The PDK used here is IHP SG13G2 with a modified .lib file: the timing, capacitance and power values were changed, while the .lef, .gds and wire RC files are unchanged. All results below are for the modified .lib, and differ from what the original PDK gives.

--- src/rtl/jtag_pkg.sv ---
// Shared JTAG debug-transport types: AXI status encoding and the AXI master FSM states.
package jtag_pkg;

    typedef enum logic [2:0] {
        AXI_ST_IDLE    = 3'd0,
        AXI_ST_RUNNING = 3'd1,
        AXI_ST_OKAY    = 3'd2,
        AXI_ST_EXOKAY  = 3'd3,
        AXI_ST_SLVERR  = 3'd4,
        AXI_ST_DECERR  = 3'd5,
        AXI_ST_TIMEOUT = 3'd6
    } jtag_axi_status_t;

    typedef enum logic [2:0] {
        AXI_FSM_IDLE,
        AXI_FSM_WR_REQ,
        AXI_FSM_WR_RESP,
        AXI_FSM_RD_REQ,
        AXI_FSM_RD_RESP
    } jtag_axi_fsm_t;

    // AXI xRESP values map onto the completed-status codes with a fixed offset of 2.
    function automatic jtag_axi_status_t axi_resp_to_status(input logic [1:0] resp);
        return jtag_axi_status_t'({1'b0, resp} + 3'd2);
    endfunction

endpackage

--- src/rtl/jtag_axi_master_ctrl.sv ---
// Single-outstanding AXI4 master driven by JTAG DR requests, clocked by tck.
// Optional busy-timeout status enabled by defining JTAG_AXI_TIMEOUT_EN.
module jtag_axi_master_ctrl
    import jtag_pkg::*;
#(
    parameter int unsigned ADDR_WIDTH     = 32,
    parameter int unsigned DATA_WIDTH     = 32,
    parameter int unsigned TIMEOUT_CYCLES = 1024
) (
    input  logic                    tck,
    input  logic                    trst,
    input  logic                    txn_start,
    input  logic                    txn_wr,
    input  logic [ADDR_WIDTH-1:0]   txn_addr,
    input  logic [DATA_WIDTH-1:0]   txn_wdata,
    input  logic [DATA_WIDTH/8-1:0] txn_wstrb,
    input  logic [2:0]              txn_size,
    output logic                    busy,
    output logic [2:0]              txn_status,
    output logic [DATA_WIDTH-1:0]   txn_rdata,
    output logic                    awvalid,
    input  logic                    awready,
    output logic [ADDR_WIDTH-1:0]   awaddr,
    output logic [2:0]              awsize,
    output logic                    wvalid,
    input  logic                    wready,
    output logic [DATA_WIDTH-1:0]   wdata,
    output logic [DATA_WIDTH/8-1:0] wstrb,
    output logic                    wlast,
    input  logic                    bvalid,
    output logic                    bready,
    input  logic [1:0]              bresp,
    output logic                    arvalid,
    input  logic                    arready,
    output logic [ADDR_WIDTH-1:0]   araddr,
    output logic [2:0]              arsize,
    input  logic                    rvalid,
    output logic                    rready,
    input  logic [DATA_WIDTH-1:0]   rdata,
    input  logic [1:0]              rresp,
    input  logic                    rlast
);

    jtag_axi_fsm_t          state_q;
    jtag_axi_status_t       status_q;
    logic                   busy_q;
    logic                   awvalid_q, wvalid_q, arvalid_q, bready_q, rready_q;
    logic                   aw_acc_q, w_acc_q;
    logic [ADDR_WIDTH-1:0]  addr_q;
    logic [DATA_WIDTH-1:0]  wdata_q;
    logic [DATA_WIDTH/8-1:0] wstrb_q;
    logic [2:0]             size_q;
    logic [DATA_WIDTH-1:0]  rdata_q;

    logic aw_hs, w_hs, aw_done, w_done, timed_out;

    assign aw_hs   = awvalid_q & awready;
    assign w_hs    = wvalid_q & wready;
    assign aw_done = aw_acc_q | aw_hs;
    assign w_done  = w_acc_q | w_hs;

    logic unused_rlast;
    assign unused_rlast = rlast;

`ifdef JTAG_AXI_TIMEOUT_EN
    localparam int unsigned CNT_W = (TIMEOUT_CYCLES > 1) ? $clog2(TIMEOUT_CYCLES) : 1;
    localparam logic [CNT_W-1:0] CNT_MAX = CNT_W'(TIMEOUT_CYCLES - 1);

    logic [CNT_W-1:0] cnt_q;
    logic             to_hit;

    assign to_hit    = busy_q && (cnt_q == CNT_MAX);
    assign timed_out = (status_q == AXI_ST_TIMEOUT);
`else
    localparam int unsigned unused_timeout_cycles = TIMEOUT_CYCLES;
    assign timed_out = 1'b0;
`endif

    always_ff @(posedge tck) begin
        if (trst) begin
            state_q   <= AXI_FSM_IDLE;
            status_q  <= AXI_ST_IDLE;
            busy_q    <= 1'b0;
            awvalid_q <= 1'b0;
            wvalid_q  <= 1'b0;
            arvalid_q <= 1'b0;
            bready_q  <= 1'b0;
            rready_q  <= 1'b0;
            aw_acc_q  <= 1'b0;
            w_acc_q   <= 1'b0;
            addr_q    <= '0;
            wdata_q   <= '0;
            wstrb_q   <= '0;
            size_q    <= '0;
            rdata_q   <= '0;
`ifdef JTAG_AXI_TIMEOUT_EN
            cnt_q     <= '0;
`endif
        end else begin
            case (state_q)
                AXI_FSM_IDLE: begin
                    if (txn_start) begin
                        addr_q   <= txn_addr;
                        wdata_q  <= txn_wdata;
                        wstrb_q  <= txn_wstrb;
                        size_q   <= txn_size;
                        status_q <= AXI_ST_RUNNING;
                        busy_q   <= 1'b1;
                        if (txn_wr) begin
                            state_q   <= AXI_FSM_WR_REQ;
                            awvalid_q <= 1'b1;
                            wvalid_q  <= 1'b1;
                            aw_acc_q  <= 1'b0;
                            w_acc_q   <= 1'b0;
                        end else begin
                            state_q   <= AXI_FSM_RD_REQ;
                            arvalid_q <= 1'b1;
                        end
                    end
                end
                // AW and W complete independently; leave once both have been taken.
                AXI_FSM_WR_REQ: begin
                    if (aw_hs) begin
                        awvalid_q <= 1'b0;
                        aw_acc_q  <= 1'b1;
                    end
                    if (w_hs) begin
                        wvalid_q <= 1'b0;
                        w_acc_q  <= 1'b1;
                    end
                    if (aw_done && w_done) begin
                        state_q  <= AXI_FSM_WR_RESP;
                        bready_q <= 1'b1;
                    end
                end
                AXI_FSM_WR_RESP: begin
                    if (bvalid) begin
                        bready_q <= 1'b0;
                        busy_q   <= 1'b0;
                        state_q  <= AXI_FSM_IDLE;
                        if (!timed_out) status_q <= axi_resp_to_status(bresp);
                    end
                end
                AXI_FSM_RD_REQ: begin
                    if (arready) begin
                        arvalid_q <= 1'b0;
                        rready_q  <= 1'b1;
                        state_q   <= AXI_FSM_RD_RESP;
                    end
                end
                AXI_FSM_RD_RESP: begin
                    if (rvalid) begin
                        rready_q <= 1'b0;
                        busy_q   <= 1'b0;
                        rdata_q  <= rdata;
                        state_q  <= AXI_FSM_IDLE;
                        if (!timed_out) status_q <= axi_resp_to_status(rresp);
                    end
                end
                default: state_q <= AXI_FSM_IDLE;
            endcase
`ifdef JTAG_AXI_TIMEOUT_EN
            // Saturating busy counter; TIMEOUT overrides any completion in the same cycle.
            if (state_q == AXI_FSM_IDLE) begin
                if (txn_start) cnt_q <= '0;
            end else if (cnt_q != CNT_MAX) begin
                cnt_q <= cnt_q + 1'b1;
            end
            if (to_hit) status_q <= AXI_ST_TIMEOUT;
`endif
        end
    end

    assign busy       = busy_q;
    assign txn_status = status_q;
    assign txn_rdata  = rdata_q;
    assign awvalid    = awvalid_q;
    assign awaddr     = addr_q;
    assign awsize     = size_q;
    assign wvalid     = wvalid_q;
    assign wdata      = wdata_q;
    assign wstrb      = wstrb_q;
    assign wlast      = 1'b1;
    assign bready     = bready_q;
    assign arvalid    = arvalid_q;
    assign araddr     = addr_q;
    assign arsize     = size_q;
    assign rready     = rready_q;

endmodule

--- config.mk ---
export PLATFORM = ihp-sg13g2
export DESIGN_NAME = jtag_axi_master_ctrl
export DESIGN_NICKNAME = d
export VERILOG_FILES = /design/src/rtl/jtag_pkg.sv /design/src/rtl/jtag_axi_master_ctrl.sv
export SDC_FILE = /design/constraint.sdc
export NUM_CORES = 1
export LEC_CHECK = 0
export ABC_CLOCK_PERIOD_IN_PS = 2100
export BUFFER_PORTS_ARGS = -buffer_cell sg13g2_buf_2
export CAP_MARGIN = 20
export CORE_MARGIN = 20
export CORE_UTILIZATION = 50
export CTS_BUF_LIST = sg13g2_buf_2 sg13g2_buf_4 sg13g2_buf_8
export DETAILED_ROUTE_END_ITERATION = 8
export HOLD_SLACK_MARGIN = 0.1
export LIB_FILES = /design/modified/sg13g2_stdcell_typ_1p20V_25C.lib
export PLACE_DENSITY = 0.9
export REMOVE_ABC_BUFFERS = 1
export SLEW_MARGIN = 15
export SYNTH_ARGS = -nofsm -noshare
export SYNTH_HDL_FRONTEND = slang
export SYNTH_SLANG_ARGS = --single-unit
--- constraint.sdc ---
create_clock -name tck -period 2.1 [get_ports tck]
set_clock_uncertainty 0.05 [all_clocks]
set_input_delay 0.42 -clock tck [delete_from_list [all_inputs] [get_ports tck]]
set_output_delay 0.42 -clock tck [all_outputs]
set_load 0.03 [all_outputs]
--- ihp-sg13g2_excerpts/config.mk ---
# Some lines of ihp-sg13g2/config.mk
# The design's config.mk overrides what is set with ?=.
export DONT_USE_CELLS += \
sg13g2_lgcp_1 \
sg13g2_sighold \
sg13g2_slgcp_1 \
sg13g2_dfrbp_2
export MIN_ROUTING_LAYER    ?= Metal2
export MAX_ROUTING_LAYER    ?= Metal5
--- ihp-sg13g2_excerpts/tech.lef ---
# Some lines of ihp-sg13g2/lef/sg13g2_tech.lef
LAYER Metal2
  TYPE ROUTING ;
  DIRECTION VERTICAL ;
  PITCH 0.48 ;
  WIDTH 0.20 ;
END Metal2
LAYER Metal3
  TYPE ROUTING ;
  DIRECTION HORIZONTAL ;
  PITCH 0.42 ;
  WIDTH 0.20 ;
END Metal3
LAYER Metal4
  TYPE ROUTING ;
  DIRECTION VERTICAL ;
  PITCH 0.48 ;
  WIDTH 0.20 ;
END Metal4
LAYER Metal5
  TYPE ROUTING ;
  DIRECTION HORIZONTAL ;
  PITCH 0.42 ;
  WIDTH 0.20 ;
END Metal5
# Some lines of ihp-sg13g2/lef/sg13g2_stdcell.lef
SITE CoreSite
  CLASS CORE ;
  SIZE 0.48 BY 3.78 ;
END CoreSite
--- ihp-sg13g2_excerpts/setRC.tcl ---
# Some lines of ihp-sg13g2/setRC.tcl
# kohm/um and pF/um, for estimates until the routed wires are extracted.
set_layer_rc -layer Metal2 -resistance 2.53519E-03 -capacitance 1.69121E-04
set_layer_rc -layer Metal3 -resistance 1.54329E-03 -capacitance 1.82832E-04
set_layer_rc -layer Metal4 -resistance 6.31424E-04 -capacitance 1.66454E-04
set_layer_rc -layer Metal5 -resistance 6.84051E-04 -capacitance 8.57431E-05
set_wire_rc -signal -resistance 2.07259E-03 -capacitance 1.73072E-04
set_wire_rc -clock -resistance 2.48603E-03 -capacitance 1.44812E-04
--- ihp-sg13g2_excerpts/modified/cells.lib ---
/* modified .lib: these are not the original PDK's values */
/* Excerpt of the modified library that the flow read. Cells: for some kinds of gate, the type with
   the most instances after synthesis of run 1. It also covers part of the worst setup path after
   synthesis of run 1. Some of that path's arcs have their delay table, with only the index points
   near the path's slews and loads. Further tables are examples, with their first few index points
   only. Other cells, attributes and tables are omitted. */
/* /design/modified/sg13g2_stdcell_typ_1p20V_25C.lib (modified) */
library (sg13g2_stdcell_typ_1p20V_25C) {
  delay_model : table_lookup;
  capacitive_load_unit (1,pf);
  leakage_power_unit : "1pW";
  time_unit : "1ns";
  voltage_unit : "1V";
  nom_voltage : 1.2;
  power_lut_template (POWER_7x7ds1) {
    variable_1 : input_transition_time;
    variable_2 : total_output_net_capacitance;
  }
  lu_table_template (TIMING_DELAY_7x7ds1) {
    variable_1 : input_net_transition;
    variable_2 : total_output_net_capacitance;
  }
  power_lut_template (passive_POWER_7x1ds1) {
    variable_1 : input_transition_time;
  }
  cell (sg13g2_a21oi_1) {
    area : 9.072;
    cell_leakage_power : 59.528;
    pin (Y) {
      direction : "output";
      function : "!((A1*A2)+B1)";
      timing () {
        related_pin : "A2";
        timing_sense : negative_unate;
        timing_type : combinational;
        cell_fall (TIMING_DELAY_7x7ds1) {
          index_1 ("0.0186, 0.0966");
          index_2 ("0.001, 0.0234");
          values ( \
            "0.071274, 0.225336", \
            "0.118216, 0.2862" \
          );
        }
      }
      internal_power () {
        related_pin : "B1";
        rise_power (POWER_7x7ds1) {
          index_1 ("0.0186, 0.0966");
          index_2 ("0.001, 0.0234");
          values ( \
            "0.00114649, 0.00137523", \
            "0.0011161, 0.00124801" \
          );
        }
      }
    }
    pin (A1) {
      direction : "input";
      capacitance : 0.00379754;
      rise_capacitance : 0.00376226;
      fall_capacitance : 0.00383282;
    }
    pin (A2) {
      direction : "input";
      capacitance : 0.00384236;
      rise_capacitance : 0.00390073;
      fall_capacitance : 0.00378398;
    }
    pin (B1) {
      direction : "input";
      capacitance : 0.00362665;
      rise_capacitance : 0.00371549;
      fall_capacitance : 0.00353782;
    }
  }
  cell (sg13g2_and2_1) {
    area : 9.072;
    cell_leakage_power : 57.7962;
    pin (X) {
      direction : "output";
      function : "(A*B)";
      timing () {
        related_pin : "A";
        timing_sense : positive_unate;
        timing_type : combinational;
        cell_rise (TIMING_DELAY_7x7ds1) {
          index_1 ("0.0186, 0.0966");
          index_2 ("0.001, 0.0234, 0.039");
          values ( \
            "0.0822089, 0.167502, 0.221693", \
            "0.122124, 0.208624, 0.262721" \
          );
        }
      }
    }
    pin (A) {
      direction : "input";
      capacitance : 0.00300022;
      rise_capacitance : 0.00300236;
      fall_capacitance : 0.00299807;
    }
    pin (B) {
      direction : "input";
      capacitance : 0.00299262;
      rise_capacitance : 0.00305561;
      fall_capacitance : 0.00292963;
    }
  }
  cell (sg13g2_buf_1) {
    area : 7.2576;
    cell_leakage_power : 95.9758;
    pin (X) {
      direction : "output";
      function : "A";
    }
    pin (A) {
      direction : "input";
      capacitance : 0.00278397;
      rise_capacitance : 0.00282006;
      fall_capacitance : 0.00274788;
    }
  }
  cell (sg13g2_buf_8) {
    area : 23.5872;
    pin (X) {
      direction : "output";
      function : "A";
      timing () {
        related_pin : "A";
        timing_sense : positive_unate;
        timing_type : combinational;
        cell_fall (TIMING_DELAY_7x7ds1) {
          index_1 ("0.0186, 0.0966");
          index_2 ("0.001, 0.1872");
          values ( \
            "0.0901483, 0.183875", \
            "0.143283, 0.23874" \
          );
        }
      }
    }
    pin (A) {
      direction : "input";
      capacitance : 0.0105359;
      rise_capacitance : 0.0107119;
      fall_capacitance : 0.0103599;
    }
  }
  cell (sg13g2_dfrbpq_1) {
    area : 48.9888;
    cell_leakage_power : 234.837;
    pin (Q) {
      direction : "output";
      function : "IQ";
      timing () {
        related_pin : "CLK";
        timing_sense : non_unate;
        timing_type : rising_edge;
        cell_fall (TIMING_DELAY_7x7ds1) {
          index_1 ("0.0186, 0.0966");
          index_2 ("0.0234, 0.039");
          values ( \
            "0.290674, 0.338786", \
            "0.343126, 0.391428" \
          );
        }
      }
    }
    pin (CLK) {
      direction : "input";
      capacitance : 0.00332362;
      rise_capacitance : 0.00356322;
      fall_capacitance : 0.00304408;
      internal_power () {
        rise_power (passive_POWER_7x1ds1) {
          index_1 ("0.0186, 0.0966, 0.174");
          values ( \
            "0.00563387, 0.00543685, 0.00545032" \
          );
        }
      }
    }
    pin (D) {
      direction : "input";
      capacitance : 0.00170354;
      rise_capacitance : 0.00169144;
      fall_capacitance : 0.00171566;
    }
    pin (RESET_B) {
      direction : "input";
      capacitance : 0.00610399;
      rise_capacitance : 0.00611591;
      fall_capacitance : 0.00609406;
    }
    ff (IQ,IQN) {
      clear : "RESET_B'";
      clocked_on : "CLK";
      next_state : "D";
    }
  }
  cell (sg13g2_inv_1) {
    area : 5.4432;
    cell_leakage_power : 27.0914;
    pin (Y) {
      direction : "output";
      function : "!(A)";
      timing () {
        related_pin : "A";
        timing_sense : negative_unate;
        timing_type : combinational;
        cell_rise (TIMING_DELAY_7x7ds1) {
          index_1 ("0.0186, 0.0966, 0.174");
          index_2 ("0.001, 0.0234, 0.039");
          values ( \
            "0.0287906, 0.118856, 0.179392", \
            "0.0557668, 0.178331, 0.241279", \
            "0.069243, 0.225442, 0.295732" \
          );
        }
      }
    }
    pin (A) {
      direction : "input";
      capacitance : 0.0028101;
      rise_capacitance : 0.00286082;
      fall_capacitance : 0.0027594;
    }
  }
  cell (sg13g2_mux2_2) {
    area : 19.9584;
    cell_leakage_power : 182.482;
    pin (X) {
      direction : "output";
      function : "(!S*A0)+(S*A1)";
      timing () {
        related_pin : "A0";
        timing_sense : positive_unate;
        timing_type : combinational;
        cell_rise (TIMING_DELAY_7x7ds1) {
          index_1 ("0.0186, 0.0966");
          index_2 ("0.001, 0.0468");
          values ( \
            "0.130517, 0.243255", \
            "0.185149, 0.298536" \
          );
        }
      }
    }
    pin (A0) {
      direction : "input";
      capacitance : 0.00338194;
      rise_capacitance : 0.00343009;
      fall_capacitance : 0.00333377;
    }
    pin (A1) {
      direction : "input";
      capacitance : 0.00350783;
      rise_capacitance : 0.00355615;
      fall_capacitance : 0.00345951;
    }
    pin (S) {
      direction : "input";
      capacitance : 0.00615146;
      rise_capacitance : 0.00620809;
      fall_capacitance : 0.00609481;
    }
  }
  cell (sg13g2_nand2_1) {
    area : 7.2576;
    cell_leakage_power : 56.8719;
    pin (Y) {
      direction : "output";
      function : "!(A*B)";
      timing () {
        related_pin : "B";
        timing_sense : negative_unate;
        timing_type : combinational;
        cell_rise (TIMING_DELAY_7x7ds1) {
          index_1 ("0.0186, 0.0966, 0.174");
          index_2 ("0.001, 0.0234");
          values ( \
            "0.0460736, 0.157012", \
            "0.0908917, 0.232243", \
            "0.114732, 0.292494" \
          );
        }
      }
      internal_power () {
        related_pin : "B";
        rise_power (POWER_7x7ds1) {
          index_1 ("0.0186, 0.0966, 0.174");
          index_2 ("0.001, 0.0234, 0.039");
          values ( \
            "0.0013427, 0.00144426, 0.00142727", \
            "0.0012377, 0.00135056, 0.00135414", \
            "0.00131778, 0.00130811, 0.00133365" \
          );
        }
      }
    }
    pin (A) {
      direction : "input";
      capacitance : 0.00328996;
      rise_capacitance : 0.00333751;
      fall_capacitance : 0.00324241;
    }
    pin (B) {
      direction : "input";
      capacitance : 0.00339506;
      rise_capacitance : 0.00352947;
      fall_capacitance : 0.00326063;
    }
  }
  cell (sg13g2_nand2b_1) {
    area : 9.072;
    pin (Y) {
      direction : "output";
      function : "!(!A_N*B)";
      timing () {
        related_pin : "A_N";
        timing_sense : positive_unate;
        timing_type : combinational;
        cell_fall (TIMING_DELAY_7x7ds1) {
          index_1 ("0.0966, 0.174, 0.3294");
          index_2 ("0.001, 0.0234, 0.039");
          values ( \
            "0.165053, 0.333187, 0.444953", \
            "0.199822, 0.368473, 0.480242", \
            "0.248213, 0.418768, 0.530964" \
          );
        }
      }
    }
    pin (A_N) {
      direction : "input";
      capacitance : 0.00255609;
      rise_capacitance : 0.00259019;
      fall_capacitance : 0.00252198;
    }
    pin (B) {
      direction : "input";
      capacitance : 0.00344892;
      rise_capacitance : 0.00358383;
      fall_capacitance : 0.00331403;
    }
  }
  cell (sg13g2_nor2_1) {
    area : 7.2576;
    cell_leakage_power : 41.4618;
    pin (Y) {
      direction : "output";
      function : "!(A+B)";
      timing () {
        related_pin : "A";
        timing_sense : negative_unate;
        timing_type : combinational;
        cell_rise (TIMING_DELAY_7x7ds1) {
          index_1 ("0.0186, 0.0966, 0.174");
          index_2 ("0.001, 0.0234, 0.039");
          values ( \
            "0.0671166, 0.276667, 0.420314", \
            "0.104977, 0.326464, 0.470594", \
            "0.125549, 0.369914, 0.515882" \
          );
        }
      }
    }
    pin (A) {
      direction : "input";
      capacitance : 0.00273661;
      rise_capacitance : 0.00271096;
      fall_capacitance : 0.00276226;
    }
    pin (B) {
      direction : "input";
      capacitance : 0.00262715;
      rise_capacitance : 0.00269349;
      fall_capacitance : 0.00256081;
    }
  }
  cell (sg13g2_o21ai_1) {
    area : 9.072;
    cell_leakage_power : 75.984;
    pin (Y) {
      direction : "output";
      function : "!((A1+A2)*B1)";
      timing () {
        related_pin : "A1";
        timing_sense : negative_unate;
        timing_type : combinational;
        cell_rise (TIMING_DELAY_7x7ds1) {
          index_1 ("0.0186, 0.0966, 0.174");
          index_2 ("0.001, 0.0234, 0.039");
          values ( \
            "0.090236, 0.301896, 0.446828", \
            "0.12872, 0.345643, 0.490957", \
            "0.153743, 0.383083, 0.528929" \
          );
        }
      }
    }
    pin (A1) {
      direction : "input";
      capacitance : 0.00414701;
      rise_capacitance : 0.00426094;
      fall_capacitance : 0.00403307;
    }
    pin (A2) {
      direction : "input";
      capacitance : 0.00410894;
      rise_capacitance : 0.00433887;
      fall_capacitance : 0.003879;
    }
    pin (B1) {
      direction : "input";
      capacitance : 0.00394784;
      rise_capacitance : 0.00405853;
      fall_capacitance : 0.00383716;
    }
  }
  cell (sg13g2_or3_2) {
    area : 14.5152;
    cell_leakage_power : 85.1925;
    pin (X) {
      direction : "output";
      function : "(A+B+C)";
      timing () {
        related_pin : "C";
        timing_sense : positive_unate;
        timing_type : combinational;
        cell_fall (TIMING_DELAY_7x7ds1) {
          index_1 ("0.0186, 0.0966, 0.174, 0.3294");
          index_2 ("0.001, 0.0468");
          values ( \
            "0.25457, 0.412185", \
            "0.306082, 0.463365", \
            "0.353115, 0.51189", \
            "0.429059, 0.592207" \
          );
        }
      }
    }
    pin (A) {
      direction : "input";
      capacitance : 0.0029994;
      rise_capacitance : 0.00300902;
      fall_capacitance : 0.00298977;
    }
    pin (B) {
      direction : "input";
      capacitance : 0.00292499;
      rise_capacitance : 0.00296534;
      fall_capacitance : 0.00288463;
    }
    pin (C) {
      direction : "input";
      capacitance : 0.00278018;
      rise_capacitance : 0.0028942;
      fall_capacitance : 0.00266617;
    }
  }
  cell (sg13g2_tiehi) {
    area : 7.2576;
    cell_leakage_power : 36.001;
    pin (L_HI) {
      direction : "output";
      function : "1";
    }
  }
}
(results with the modified .lib)
Cells and area after synthesis of run 1, for the excerpt's cell types.
Instances and area: nand2_1 (count 215, total area 1560.4 sq um); a21oi_1 (count 119, total area 1079.6 sq um); dfrbpq_1 (count 117, total area 5731.7 sq um); buf_1 (count 47, total area 341.1 sq um); buf_8 (count 22, total area 518.9 sq um); nor2_1 (count 7, total area 50.8 sq um); inv_1 (count 6, total area 32.7 sq um); nand2b_1 (count 5, total area 45.4 sq um); o21ai_1 (count 4, total area 36.3 sq um); and2_1 (count 2, total area 18.1 sq um); mux2_2 (count 1, total area 20.0 sq um); or3_2 (count 1, total area 14.5 sq um); tiehi (count 1, total area 7.3 sq um); types not in the excerpt (15) (count 26, total area 303.0 sq um); total (count 573, total area 9759.6 sq um).

Cell delays on the worst setup path before layout of run 1. OpenSTA, ideal clock, no wires.

Kind: reg2reg. Launch clock arrival: 0.0000 ns.

Arcs: dfrbpq_1 (pins CLK to Q, transitions rise to fall, input slew 0.0000 ns, load 0.0310 pF, cell delay 0.3015 ns); nand2b_1 (pins A_N to Y, transitions fall to fall, input slew 0.1407 ns, load 0.0110 pF, cell delay 0.2598 ns); or3_2 (pins C to X, transitions fall to fall, input slew 0.1369 ns, load 0.0104 pF, cell delay 0.3629 ns); buf_8 (pins A to X, transitions fall to fall, input slew 0.0930 ns, load 0.0758 pF, cell delay 0.1791 ns); buf_8 (pins A to X, transitions fall to fall, input slew 0.0649 ns, load 0.0326 pF, cell delay 0.1378 ns); nand2_1 (pins B to Y, transitions fall to rise, input slew 0.0417 ns, load 0.0039 pF, cell delay 0.0749 ns); a21oi_1 (pins A2 to Y, transitions rise to fall, input slew 0.0920 ns, load 0.0017 pF, cell delay 0.1208 ns).

Arrival: 1.4367 ns. Required time: 1.8458 ns. Path slack: 0.4090 ns.

(results with the modified .lib)
==> results.txt, run 1 <==
- After clock tree synthesis, the clock-pin slew on the worst setup and hold paths is ~40 ps.
- Number of hold violations in the final report: 0
- The largest single stage delay on the critical path is 360 ps.
* Crit path buf inv count: 3
* Most used DFF post-synth: sg13g2_dfrbpq_1
* Port buffer count: between 200 and 300
- The worst register-to-register path begins at state_q[2].
* Outcome: complete, but fails checks
- Kind of end point of the critical path: flop
* Cell leakage power: roughly 270 nW
* #FFs+latches synth: roughly 120
- Synthesis produced a netlist whose cell count is about 570.
- Clk Tree Root Cell: sg13g2_buf_8
* Peak supply drop: approximately 12000 µV
- Data on the critical path is required at its endpoint by about 2300 ps.
* Chain of cells forming the critical path: inv_2, nor3_2, and2_2, buf_2, buf_1, nand2_1, a21oi_1
- DIE HEIGHT: approximately 180 µm
* Total CTS buffers: 49
- Number of maximum-capacitance violations: 0
- The initial antenna violation count is 0.
* Number of filler cells placed in the layout: 849
* WS Path Type: flop to flop
- Die Footprint: around 0.032 mm²
- 0 antenna diodes ended up in the layout.
- The via count of the first global-routing pass came to just over 5000.
- Critical path fanouts, max: 8
- The synthesized netlist contains 28 unique library cells.
- Max Clk Rate: about 500 MHz
- Of all cell types, the one taking the most synthesized area is sg13g2_dfrbpq_1.
- Starting density of the core: 0.515
* CP arrival: 2170 ps
- The wire-length estimate of the detail-placed layout is 20.5 mm.
- Pin count of the biggest net entering global routing: 17
* Slack of the critical path: 137 ps
- After detailed routing, the number of remaining DRC violations is 0.
- The slowest stage of the critical path belongs to the cell sg13g2_dfrbpq_1.
- Of the synthesized area, sequential elements account for 0.587.
- Global routing finished with a remaining overflow of 0.
- Most used standard cell by instance count after synthesis: sg13g2_nand2_1
- A synthesized cell averages roughly 17 µm².
- WHS: 184 ps
* Number of ports placed on the die boundary: around 270
- Dividing the detail-routed via count by the number of cells gives ~5.0.
- Critical path startpoint category: flop
- The mapped netlist covers 0.00976 mm².
- CTS saw roughly 120 sinks.
- Routability-driven placement finished with a final weighted congestion of around 0.62.
- H-Tree Level Count: 5
- The min-delay analysis places its worst path in the category input pin to flop.
- Share of the cycle needed by the critical path after routing: 0.935
- Iteration-0 DRC Markers: ~290
- Measured on the finished design, the core utilization comes to 0.738.
- Once layout is done, the placed cells without fillers occupy 0.0140 mm².
- In this design, the largest share of critical-path delay is due to simple AND/OR/NAND/NOR gates.
- Signed area change from the synthesized netlist to the final layout: 43.1%
- Post-place instance area: approximately 0.013 mm²
- Detailed-route wire length: 26.0 mm
- For this floorplan the total number of well-tap instances is 0.
* Setup TNS: 0 ps
* Worst Hold Launch: txn_addr[8]
- In this run the worst setup path begins at state_q[2].
- Unrepaired setup endpoints after global routing: false
- Synth warnings: 1
- Fin crit period: just under 2000 ps
- Of the post-synthesis cell area, the dominant cell type holds 0.587.
- Row generation in the floorplan step produced 36 rows.
- Final number of setup-violating endpoints: 0
- OpenSTA, run right after detailed placement, puts the worst setup slack at -85.3 ps.
* Transition time of the tightest slew-check pin: ~350 ps
* Clock tree from TritonCTS: built
* Average wire per cell in the routed design: 25.9 µm
- After synthesis, the cell types taking the most area are sg13g2_dfrbpq_1, sg13g2_nand2_1, sg13g2_a21oi_1.
- Pins over their fanout limit: 1
- Number of nets still failing antenna checks after routing: 0
* Total via count after detailed routing: roughly 5000
- Net count reported at finish: about 1100
- Initial DRT Pass Iterations: 4
* Worst relative slew slack: 0.859
- Synth cell count leaders: sg13g2_nand2_1, sg13g2_a21oi_1, sg13g2_dfrbpq_1, sg13g2_buf_1, sg13g2_buf_8
- Width of the die: around 180 µm
- In the final layout, the share of cells above drive strength 1 is 0.350.
- In this run the deepest clock path goes through 3 buffers.
- Violations in the final reports: fanout limit
- Cell Pwr Density: 321 mW/mm²
- In the global route stage, overall resource usage came out at 0.105.
- Global-route wire length before repair: about 38 mm
- Clock latency on the worst-skew pair: approximately 480 ps
* Max-slew violations: 0
- The core region is about 0.019 mm².
placed cells by master (no fill, tap or decap), drive strengths merged:
master,n
or3,2
mux2,2
nand3b,2
tiehi,118
nand2b,5
nor2b,2
a21o,2
dfrbpq,117
a22oi,1
o21ai,4
nor3,6
and2,2
nand2,216
a21oi,119
nand3,3
nor2,8
a221oi,1
buf,389
inv,7
worst paths after layout:
kind	end	slack [ps]	depth (start not counted)
setup / recovery	txn_rdata[11]	140	7
hold reg to reg	arvalid	410	2
hold / removal	araddr[8]	180	3
setup reg to reg	txn_rdata[11]	140	7
area by class of cell:
class,instances,area [µm²],share of cell area
Inverter,7,39.9,0.00286
Tie cell,118,856,0.0613
Multi-Input combinational cell,375,3080,0.220
Sequential cell,117,5730,0.410
Clock buffer,60,1260,0.0899
Timing Repair Buffer,329,3010,0.215
timing repair:
action	in CTS	in global routing
hold buffers	0	0
endpoints found under the setup margin	1	44
pin swaps	0	2
setup buffers	0	2
gates resized for setup	1	4
hold endpoints to repair	0	0
cloned	0	0
state kept, by name (all words and copies together), names as in the netlist:
register    count
araddr         32
txn_rdata      32
wdata          32
wstrb           4
arsize          3
state_q         3
txn_status      3
arvalid         1
aw_acc_q        1
awvalid         1
bready          1
busy            1
rready          1
w_acc_q         1
wvalid          1
cells by family after synthesis:
logic type,after synthesis,synth area share
mux,2,0.00390
buf+inv,80,0.0976
other cells,1,0.000744
compound gates,127,0.120
simple gates,246,0.191
flops,117,0.587
metal layers:
| metal | GRT usage | wire length [µm] | vias to the layer above |
|---|---|---|---|
| Metal1 | - | - | 2665 |
| Metal2 | 0.266 | 13900 | 2259 |
| Metal3 | 0.165 | 11600 | 111 |
| Metal4 | 0.000992 | 544 | 0 |
| Metal5 | 0 | 0 | - |
metrics by stage:
| step | std cells | power [W] |
|---|---|---|
| CTS | 1004 | 0.00450 |
| global placement | 943 | 0.00252 |
| global route | 1006 | 0.00471 |
| finish | 1006 | 0.00449 |
| floorplan | 617 | 0.00219 |
| detailed placement | 944 | 0.00255 |
power breakdown:
group          total, W  internal [W]  switching [W]
logic          0.000819      0.000206       0.000613
registers       0.00173       0.00165      0.0000808
clock network   0.00194       0.00101       0.000932
total           0.00449       0.00286        0.00163
worst register-to-register path: cells and delay by family (launching register included):
kind / cells / stage delay [ps]
DFF: 1 / 360
AOI/OAI and AO/OA: 1 / 150
and+or+nand+nor: 3 / 650
buffers and inverters: 3 / 540
Power figures use the tool's default switching activity.
==> run 2: changes to the inputs <==
--- a/config.mk
+++ b/config.mk
@@ -9,13 +9,14 @@
 export BUFFER_PORTS_ARGS = -buffer_cell sg13g2_buf_2
 export CAP_MARGIN = 20
 export CORE_MARGIN = 20
-export CORE_UTILIZATION = 50
+export CORE_UTILIZATION = 45
 export CTS_BUF_LIST = sg13g2_buf_2 sg13g2_buf_4 sg13g2_buf_8
 export DETAILED_ROUTE_END_ITERATION = 8
 export HOLD_SLACK_MARGIN = 0.1
 export LIB_FILES = /design/modified/sg13g2_stdcell_typ_1p20V_25C.lib
-export PLACE_DENSITY = 0.9
+export PLACE_DENSITY = 0.83
 export REMOVE_ABC_BUFFERS = 1
+export SETUP_SLACK_MARGIN = 0.05
 export SLEW_MARGIN = 15
 export SYNTH_ARGS = -nofsm -noshare
 export SYNTH_HDL_FRONTEND = slang
(results with the modified .lib)
==> results.txt, run 2 (same netlist as run 1, synthesis figures left out) <==
- The run finished, with violations left.
- The checks that failed: fanout limit.
- The insertion delay of the later-clocked pin in the worst-skew pair came to 480 ps (about the same).
- The Metal2 track demand over resource came to 0.217 (-0.0491).
- Number of antenna repair diodes: 0 (unchanged)
* Number of cells on the worst reg-to-reg path: 7 (unchanged)
- The number of maximum-capacitance violations came to 0 (unchanged).
* Total via count after detailed routing: 4819 (-4.3%)
- Metal3 Use GR: 0.162 (-0.00298)
- The sum of routed wire length over all layers is 24.7 mm (-5.1%).
- Worst-case clock buffer depth: 3 (unchanged)
- The number of pins with negative max-slew slack in the final report was 0 (unchanged).
* Port buffer count: 262 (unchanged)
- Width of the die: 187 µm (+4.2%)
- Most frequent standard cell in the layout excluding fill and tap cells: sg13g2_buf_2
- The clock slew seen by the registers of the worst setup and hold paths came to 40 ps (about the same).
- The number of antenna-violating nets in the routed design is 0 (unchanged).
- In this run the most used layer during global routing was Metal2.
- Transition time of the tightest slew-check pin: 308 ps (-46.5 ps)
- Number of filler cells placed in the layout: 1048 (+23%)
- Peak supply drop: 7650 µV (-37%)
- The total iterations of the first detailed-routing run was 4 (unchanged).
- The total I/O pin count is 265 (unchanged).
* Critical register-to-register path startpoint: state_q[1]
- The global-route total usage across every layer is 0.0935 (-0.0119).
- The library cells used most frequently in the layout, excluding fill and tap cells, are sg13g2_buf_2, sg13g2_nand2_1, sg13g2_tiehi.
* Number of buffers added to fix hold violations after cts: 0 (unchanged)
- The cell count along the critical path is 7 (unchanged).
- The share of post-route cells with drive strength above 1 is 0.355 (+0.00484).
* Cell repeated most along the worst path: sg13g2_buf_8
- The detailed placement HPWL came to 19.9 mm (-2.9%).
- TritonCTS built the clock tree.
- The number of buffers inserted during clock tree synthesis was 49 (unchanged).
- Grt Metal4 use: 0 (-0.000992)
* Kind of end point of the critical path: flop
* Signed area change from the synthesized netlist to the final layout: 43.6%
* Unrepaired setup endpoints after global routing: true
- The critical path ends at wdata[17].
- Count of standard-cell rows: 38 (+5.6%)
- Global-route wire length before repair: 37.2 mm (-1.1%)
- The clock sink count was 117 (unchanged).
- Crit path buf inv count: 3 (unchanged)
- The die extent in y is 187 µm (+4.2%).
- Req. time, crit path: 2320 ps (about the same)
- Pins over their fanout limit: 1 (unchanged)
* Pin count of the biggest net entering global routing: 17 (unchanged)
* Starting density of the core: 0.463 (-0.0526)
* Routability Congestion: 0.639 (+3.9%)
- Global route total overflow: 0 (unchanged)
- Non-filler cells, final: 1012 (+0.60%)
- The post-detailed-route DRC marker count is 0 (unchanged).
* Via count of the first global-routing pass: 5193 (+1.8%)
* Fin crit period: 1910 ps (-50.8 ps)
* Cell Pwr Density: 318 mW/mm² (-1.0%)
- The kind of cell with the highest combined delay along the critical path is simple AND/OR/NAND/NOR gates.
- R2R Setup Slk: 190 ps (+50 ps)
- The largest fanout of any net on the critical path came to 8 (unchanged).
- WS Path Type: flop to flop
- The post-layout total power came to 0.00446 W (-0.75%).
- Traced cell by cell, the critical path runs through nand2b_2, nor3_2, buf_8, buf_8, buf_2, nand2_1, a21oi_1.
- Clk Tree Root Cell: sg13g2_buf_8
* Number of antenna violations at the first check in global routing: 0 (unchanged)
- The worst setup path is launched from a flop.
- Max Clk Rate: 523 MHz (+2.7%)
- Terminus of the critical flop-to-flop path: wdata[17]
- Number of vias per cell after detailed routing: 4.76 (-4.9%)
- The total area of sequential cells is 0.00573 mm² (about the same).
* Multi-input combinational cell area: 0.00309 mm² (+0.47%)
- The final worst-path cycle share is 0.911 (-0.0242).
- The maximum level of the CTS H-tree was 5 (unchanged).
- Cell leakage power: 351 nW (+29%)
* DP Worst Slack: -59.8 ps (+25.5 ps)
- The largest stage delay on the critical path came to 290 ps (-70 ps).
- Number of hold violations in the final report: 0 (unchanged)
* Slack of the critical path: 188 ps (+50.8 ps)
- The final worst hold slack is 186 ps (+2.14 ps).
- Worst relative slew slack: 0.877 (+0.0186)
- The DRC marker count from the first detailed-route iteration is 207 (-27%).
- The routed length per instance came to 24.4 µm (-5.6%).
* Number of cells in the design after placement: 946 (+0.21%)
* Well tap count: 0 (unchanged)
- Final number of setup-violating endpoints: 0 (unchanged)
- The tightest min-delay check is of the input pin to flop type.
- The overall die area came to 0.0351 mm² (+8.6%).
* CP arrival: 2130 ps (-40 ps)
- In this run the worst setup path begins at state_q[1].
* Net count reported at finish: 1120 (+0.54%)
- Standard cell with the maximum stage delay on the critical path: sg13g2_dfrbpq_1
- Core outline area: 0.0211 mm² (+11%)
[run 2: power breakdown]
group / internal [W] / switching [W]
Clock: 0.00101 / 0.000911
Sequential: 0.00165 / 0.0000754
Combinational: 0.000204 / 0.000608
Total: 0.00286 / 0.00159
[run 2: layer usage]
layer | wire, µm | up-vias
Metal1 | - | 2668
Metal2 | 12300 | 2113
Metal3 | 12200 | 38
Metal4 | 189 | 0
Metal5 | 0 | -
[run 2: layout make-up]
cell class | instances | area share
flip-flops and latches | 117 | 0.409
multi-input cells | 375 | 0.221
repair buffers | 335 | 0.217
clock buffers | 60 | 0.0896
tie cells | 118 | 0.0611
inverters | 7 | 0.00285
[run 2: repair_timing]
| item | CTS | global route |
|---|---|---|
| pin swaps | 2 | 2 |
| resized for setup | 1 | 14 |
| setup buffers | 2 | 4 |
| setup endpoints to repair | 16 | 61 |
[run 2: worst reg2reg max path: stages, from the launching register on]
cell and delay (ps):
sg13g2_dfrbpq_1 290, sg13g2_nand2b_2 260, sg13g2_nor3_2 280, sg13g2_buf_8 230
sg13g2_buf_8 150, sg13g2_buf_2 170, sg13g2_nand2_1 150, sg13g2_a21oi_1 140
[run 2: worst min path at each step]
stage                   from         end  slack, ps  cells after the start
4_1_cts         txn_addr[11]  araddr[11]        160                      3
6_report        txn_addr[11]  araddr[11]        190                      3
5_1_grt        txn_wdata[13]   wdata[13]        160                      3
3_3_place_gp         arvalid     arvalid        410                      2
3_5_place_dp         arvalid     arvalid        420                      2
2_1_floorplan       aw_acc_q    aw_acc_q        380                      2
[run 2: per-stage QoR]
step	util	setup TNS (ps)	cell area, µm²
final	0.664	0	14000
after global routing	0.664	0	14000
after CTS	0.661	0	13900
after detailed placement	0.600	-189	12700
after global placement	0.600	0	12700
after floorplan	-	-106270	9700
==> run 3: changes to the inputs <==
--- a/config.mk
+++ b/config.mk
@@ -5,16 +5,15 @@
 export SDC_FILE = /design/constraint.sdc
 export NUM_CORES = 1
 export LEC_CHECK = 0
-export ABC_CLOCK_PERIOD_IN_PS = 2100
+export ABC_CLOCK_PERIOD_IN_PS = 1700
 export BUFFER_PORTS_ARGS = -buffer_cell sg13g2_buf_2
 export CAP_MARGIN = 20
-export CORE_MARGIN = 20
 export CORE_UTILIZATION = 45
 export CTS_BUF_LIST = sg13g2_buf_2 sg13g2_buf_4 sg13g2_buf_8
 export DETAILED_ROUTE_END_ITERATION = 8
 export HOLD_SLACK_MARGIN = 0.1
 export LIB_FILES = /design/modified/sg13g2_stdcell_typ_1p20V_25C.lib
-export PLACE_DENSITY = 0.83
+export PLACE_DENSITY = 0.86
 export REMOVE_ABC_BUFFERS = 1
 export SETUP_SLACK_MARGIN = 0.05
 export SLEW_MARGIN = 15
==> constraint.sdc (replaced) <==
create_clock -name tck -period 1.7 [get_ports tck]
set_clock_uncertainty 0.05 [all_clocks]
set_input_delay 0.34 -clock tck [delete_from_list [all_inputs] [get_ports tck]]
set_output_delay 0.34 -clock tck [all_outputs]
set_load 0.03 [all_outputs]
(results with the modified .lib)
==> results.txt, run 3 (same netlist as run 1, synthesis figures left out) <==
* Well tap count: 0 (unchanged)
- Final number of setup-violating endpoints: 104 (+104)
- Detailed-route wire length: 34.1 mm (+38%)
- Routability Congestion: 0.595 (-6.9%)
- Setup repair after global routing could not meet its margin everywhere.
- The die extent in y came to 182 µm (-2.7%).
- The tree is rooted in a sg13g2_buf_8.
- The width of the chip is 182 µm (-2.7%).
- Core outline area: 0.0211 mm² (unchanged)
* Max-slew violations: 0 (unchanged)
- Pin count of the biggest net entering global routing: 17 (unchanged)
- Class of the worst hold path: input pin to flop
- Number of ports placed on the die boundary: 265 (unchanged)
- WHS: 120 ps (-66.2 ps)
- The post-layout total power was 0.00610 W (+37%).
* Number of filler cells placed in the layout: 728 (-31%)
* H-Tree Level Count: 5 (unchanged)
- The leakage power figure is 307 nW (-13%).
* Net count reported at finish: 1198 (+7.0%)
- The largest fanout of any net on the critical path came to 8 (unchanged).
* Violations in the final reports: fanout limit, setup timing
- The count of final hold-check violations came to 0 (unchanged).
- The power density over the cells came to 360 mW/mm² (+13%).
* Share of cells above drive strength 1: 0.576 (+0.221)
* Global route total overflow: 0 (unchanged)
- Worst relative slew slack: 0.821 (-0.0558)
- The register-to-register setup slack was -290 ps (-480 ps).
* Number of vias per cell after detailed routing: 5.48 (+15%)
* Worst-case clock buffer depth: 3 (unchanged)
- WS Path Type: flop to flop
- Clock transition at path regs: 50 ps (about the same)
- The number of vias after detailed routing came to 5968 (+24%).
- The number of antenna-violating nets in the routed design was 0 (unchanged).
- In the layout the commonest cells are sg13g2_buf_2, sg13g2_nand2_2, sg13g2_tiehi.
- Kind of end point of the critical path: flop
* Share of the cycle needed by the critical path after routing: 1.17 (+0.259)
- Via count of the first global-routing pass: 5768 (+11%)
* Transition time of the tightest slew-check pin: 448 ps (+140 ps)
- Iteration-0 DRC Markers: 494 (+140%)
* Outcome: complete, but fails checks
- All-Layer GR Usage: 0.120 (+0.0261)
- Number of maximum-capacitance violations: 0 (unchanged)
* Hpwl dp: 20.0 mm (+0.74%)
- Req. time, crit path: 1930 ps (-390 ps)
* Count of standard-cell rows: 38 (unchanged)
- Average wire per cell in the routed design: 31.2 µm (+28%)
- The initial cell density of the core was 0.463 (unchanged).
* Max Clk Rate: 503 MHz (-3.8%)
- The area growth from synthesis to layout is 73.3%.
* Clock tree from TritonCTS: built
* Peak supply drop: 4640 µV (-39%)
* Critical path startpoint category: flop
* Global-route wire length before repair: 44.5 mm (+20%)
- The max-fanout violation count was 1 (unchanged).
- Fin crit period: 1990 ps (+75.5 ps)
- Leaving out fill and tap cells, the most frequent cell in the layout is sg13g2_buf_2.
- Die Footprint: 0.0332 mm² (-5.3%)
- The insertion delay of the later-clocked pin in the worst-skew pair was 480 ps (about the same).
- The count of port buffers added during placement was 262 (unchanged).
* Number of antenna repair diodes: 0 (unchanged)
- Clock Sinks: 117 (unchanged)
- Initial DRT Pass Iterations: 5 (+1)
- The number of buffers inserted during clock tree synthesis was 49 (unchanged).
* Number of antenna violations at the first check in global routing: 0 (unchanged)
- The final setup slack of the worst path is -288 ps (-476 ps).
- CP arrival: 2220 ps (+90 ps)
- The post-detailed-route DRC marker count came to 0 (unchanged).
[run 3: cell count changes in the layout (fill, tap and decap cells not counted), sizes merged]
cell	delta
dlygate4sd3	+48
buf	+30
[run 3: per-stage QoR]
step	worst slack [ps]	cells	setup TNS, ps	util	cell area [µm²]
final	-288	1090	-16180	0.802	16900
after global routing	-451	1090	-29410	0.802	16900
after CTS	-186	1067	-10500	0.748	15800
after detailed placement	-293	964	-20900	0.616	13000
after global placement	-209	964	-14810	0.616	13000
after floorplan	-2280	617	-148170	-	9700
[run 3: report_power, final]
part | internal, W | total (W) | switching [W]
combinational | 0.000469 | 0.00149 | 0.00102
clock | 0.00125 | 0.00245 | 0.00120
sequential | 0.00204 | 0.00216 | 0.000125
total | 0.00375 | 0.00610 | 0.00234
[run 3: layout make-up]
type                    instances  area [µm²]  area share
tie cells                     118         856      0.0506
flip-flops and latches        117        5740       0.339
clock buffers                  60        1260      0.0742
inverters                       7        41.7     0.00247
repair buffers                413        4930       0.291
multi-input cells             375        4100       0.242
[run 3: path summary, 6_finish.rpt]
kind                startpoint         end  cells past startpoint
setup / recovery    state_q[1]  araddr[28]                      7
hold / removal    txn_addr[29]  araddr[29]                      3
setup reg to reg    state_q[1]  araddr[28]                      7
hold reg to reg        arvalid     arvalid                      2
[run 3: what timing repair did]
action,in CTS,in global routing
setup buffers,14,6
gates resized for setup,169,146
setup endpoints to repair,113,117
gates cloned,0,0
pin swaps,71,85
hold endpoints to repair,31,17
hold buffers,31,17
[run 3: routing by layer]
metal	track usage	wire length (µm)	vias to the layer above	part of all wire
Metal2	0.310	17900	2807	0.52
Metal3	0.173	13500	313	0.40
Metal5	0	52	-	0.0015
Metal4	0.0116	2660	6	0.078
Metal1	-	-	2842	-
[run 3: worst max-delay path, stage by stage (launching register included)]
cell	delay, ps
sg13g2_dfrbpq_2	270
sg13g2_nand2b_2	230
sg13g2_buf_1	140
sg13g2_or3_2	460
sg13g2_buf_16	220
sg13g2_buf_2	140
sg13g2_nand2_2	90
sg13g2_a21oi_1	180
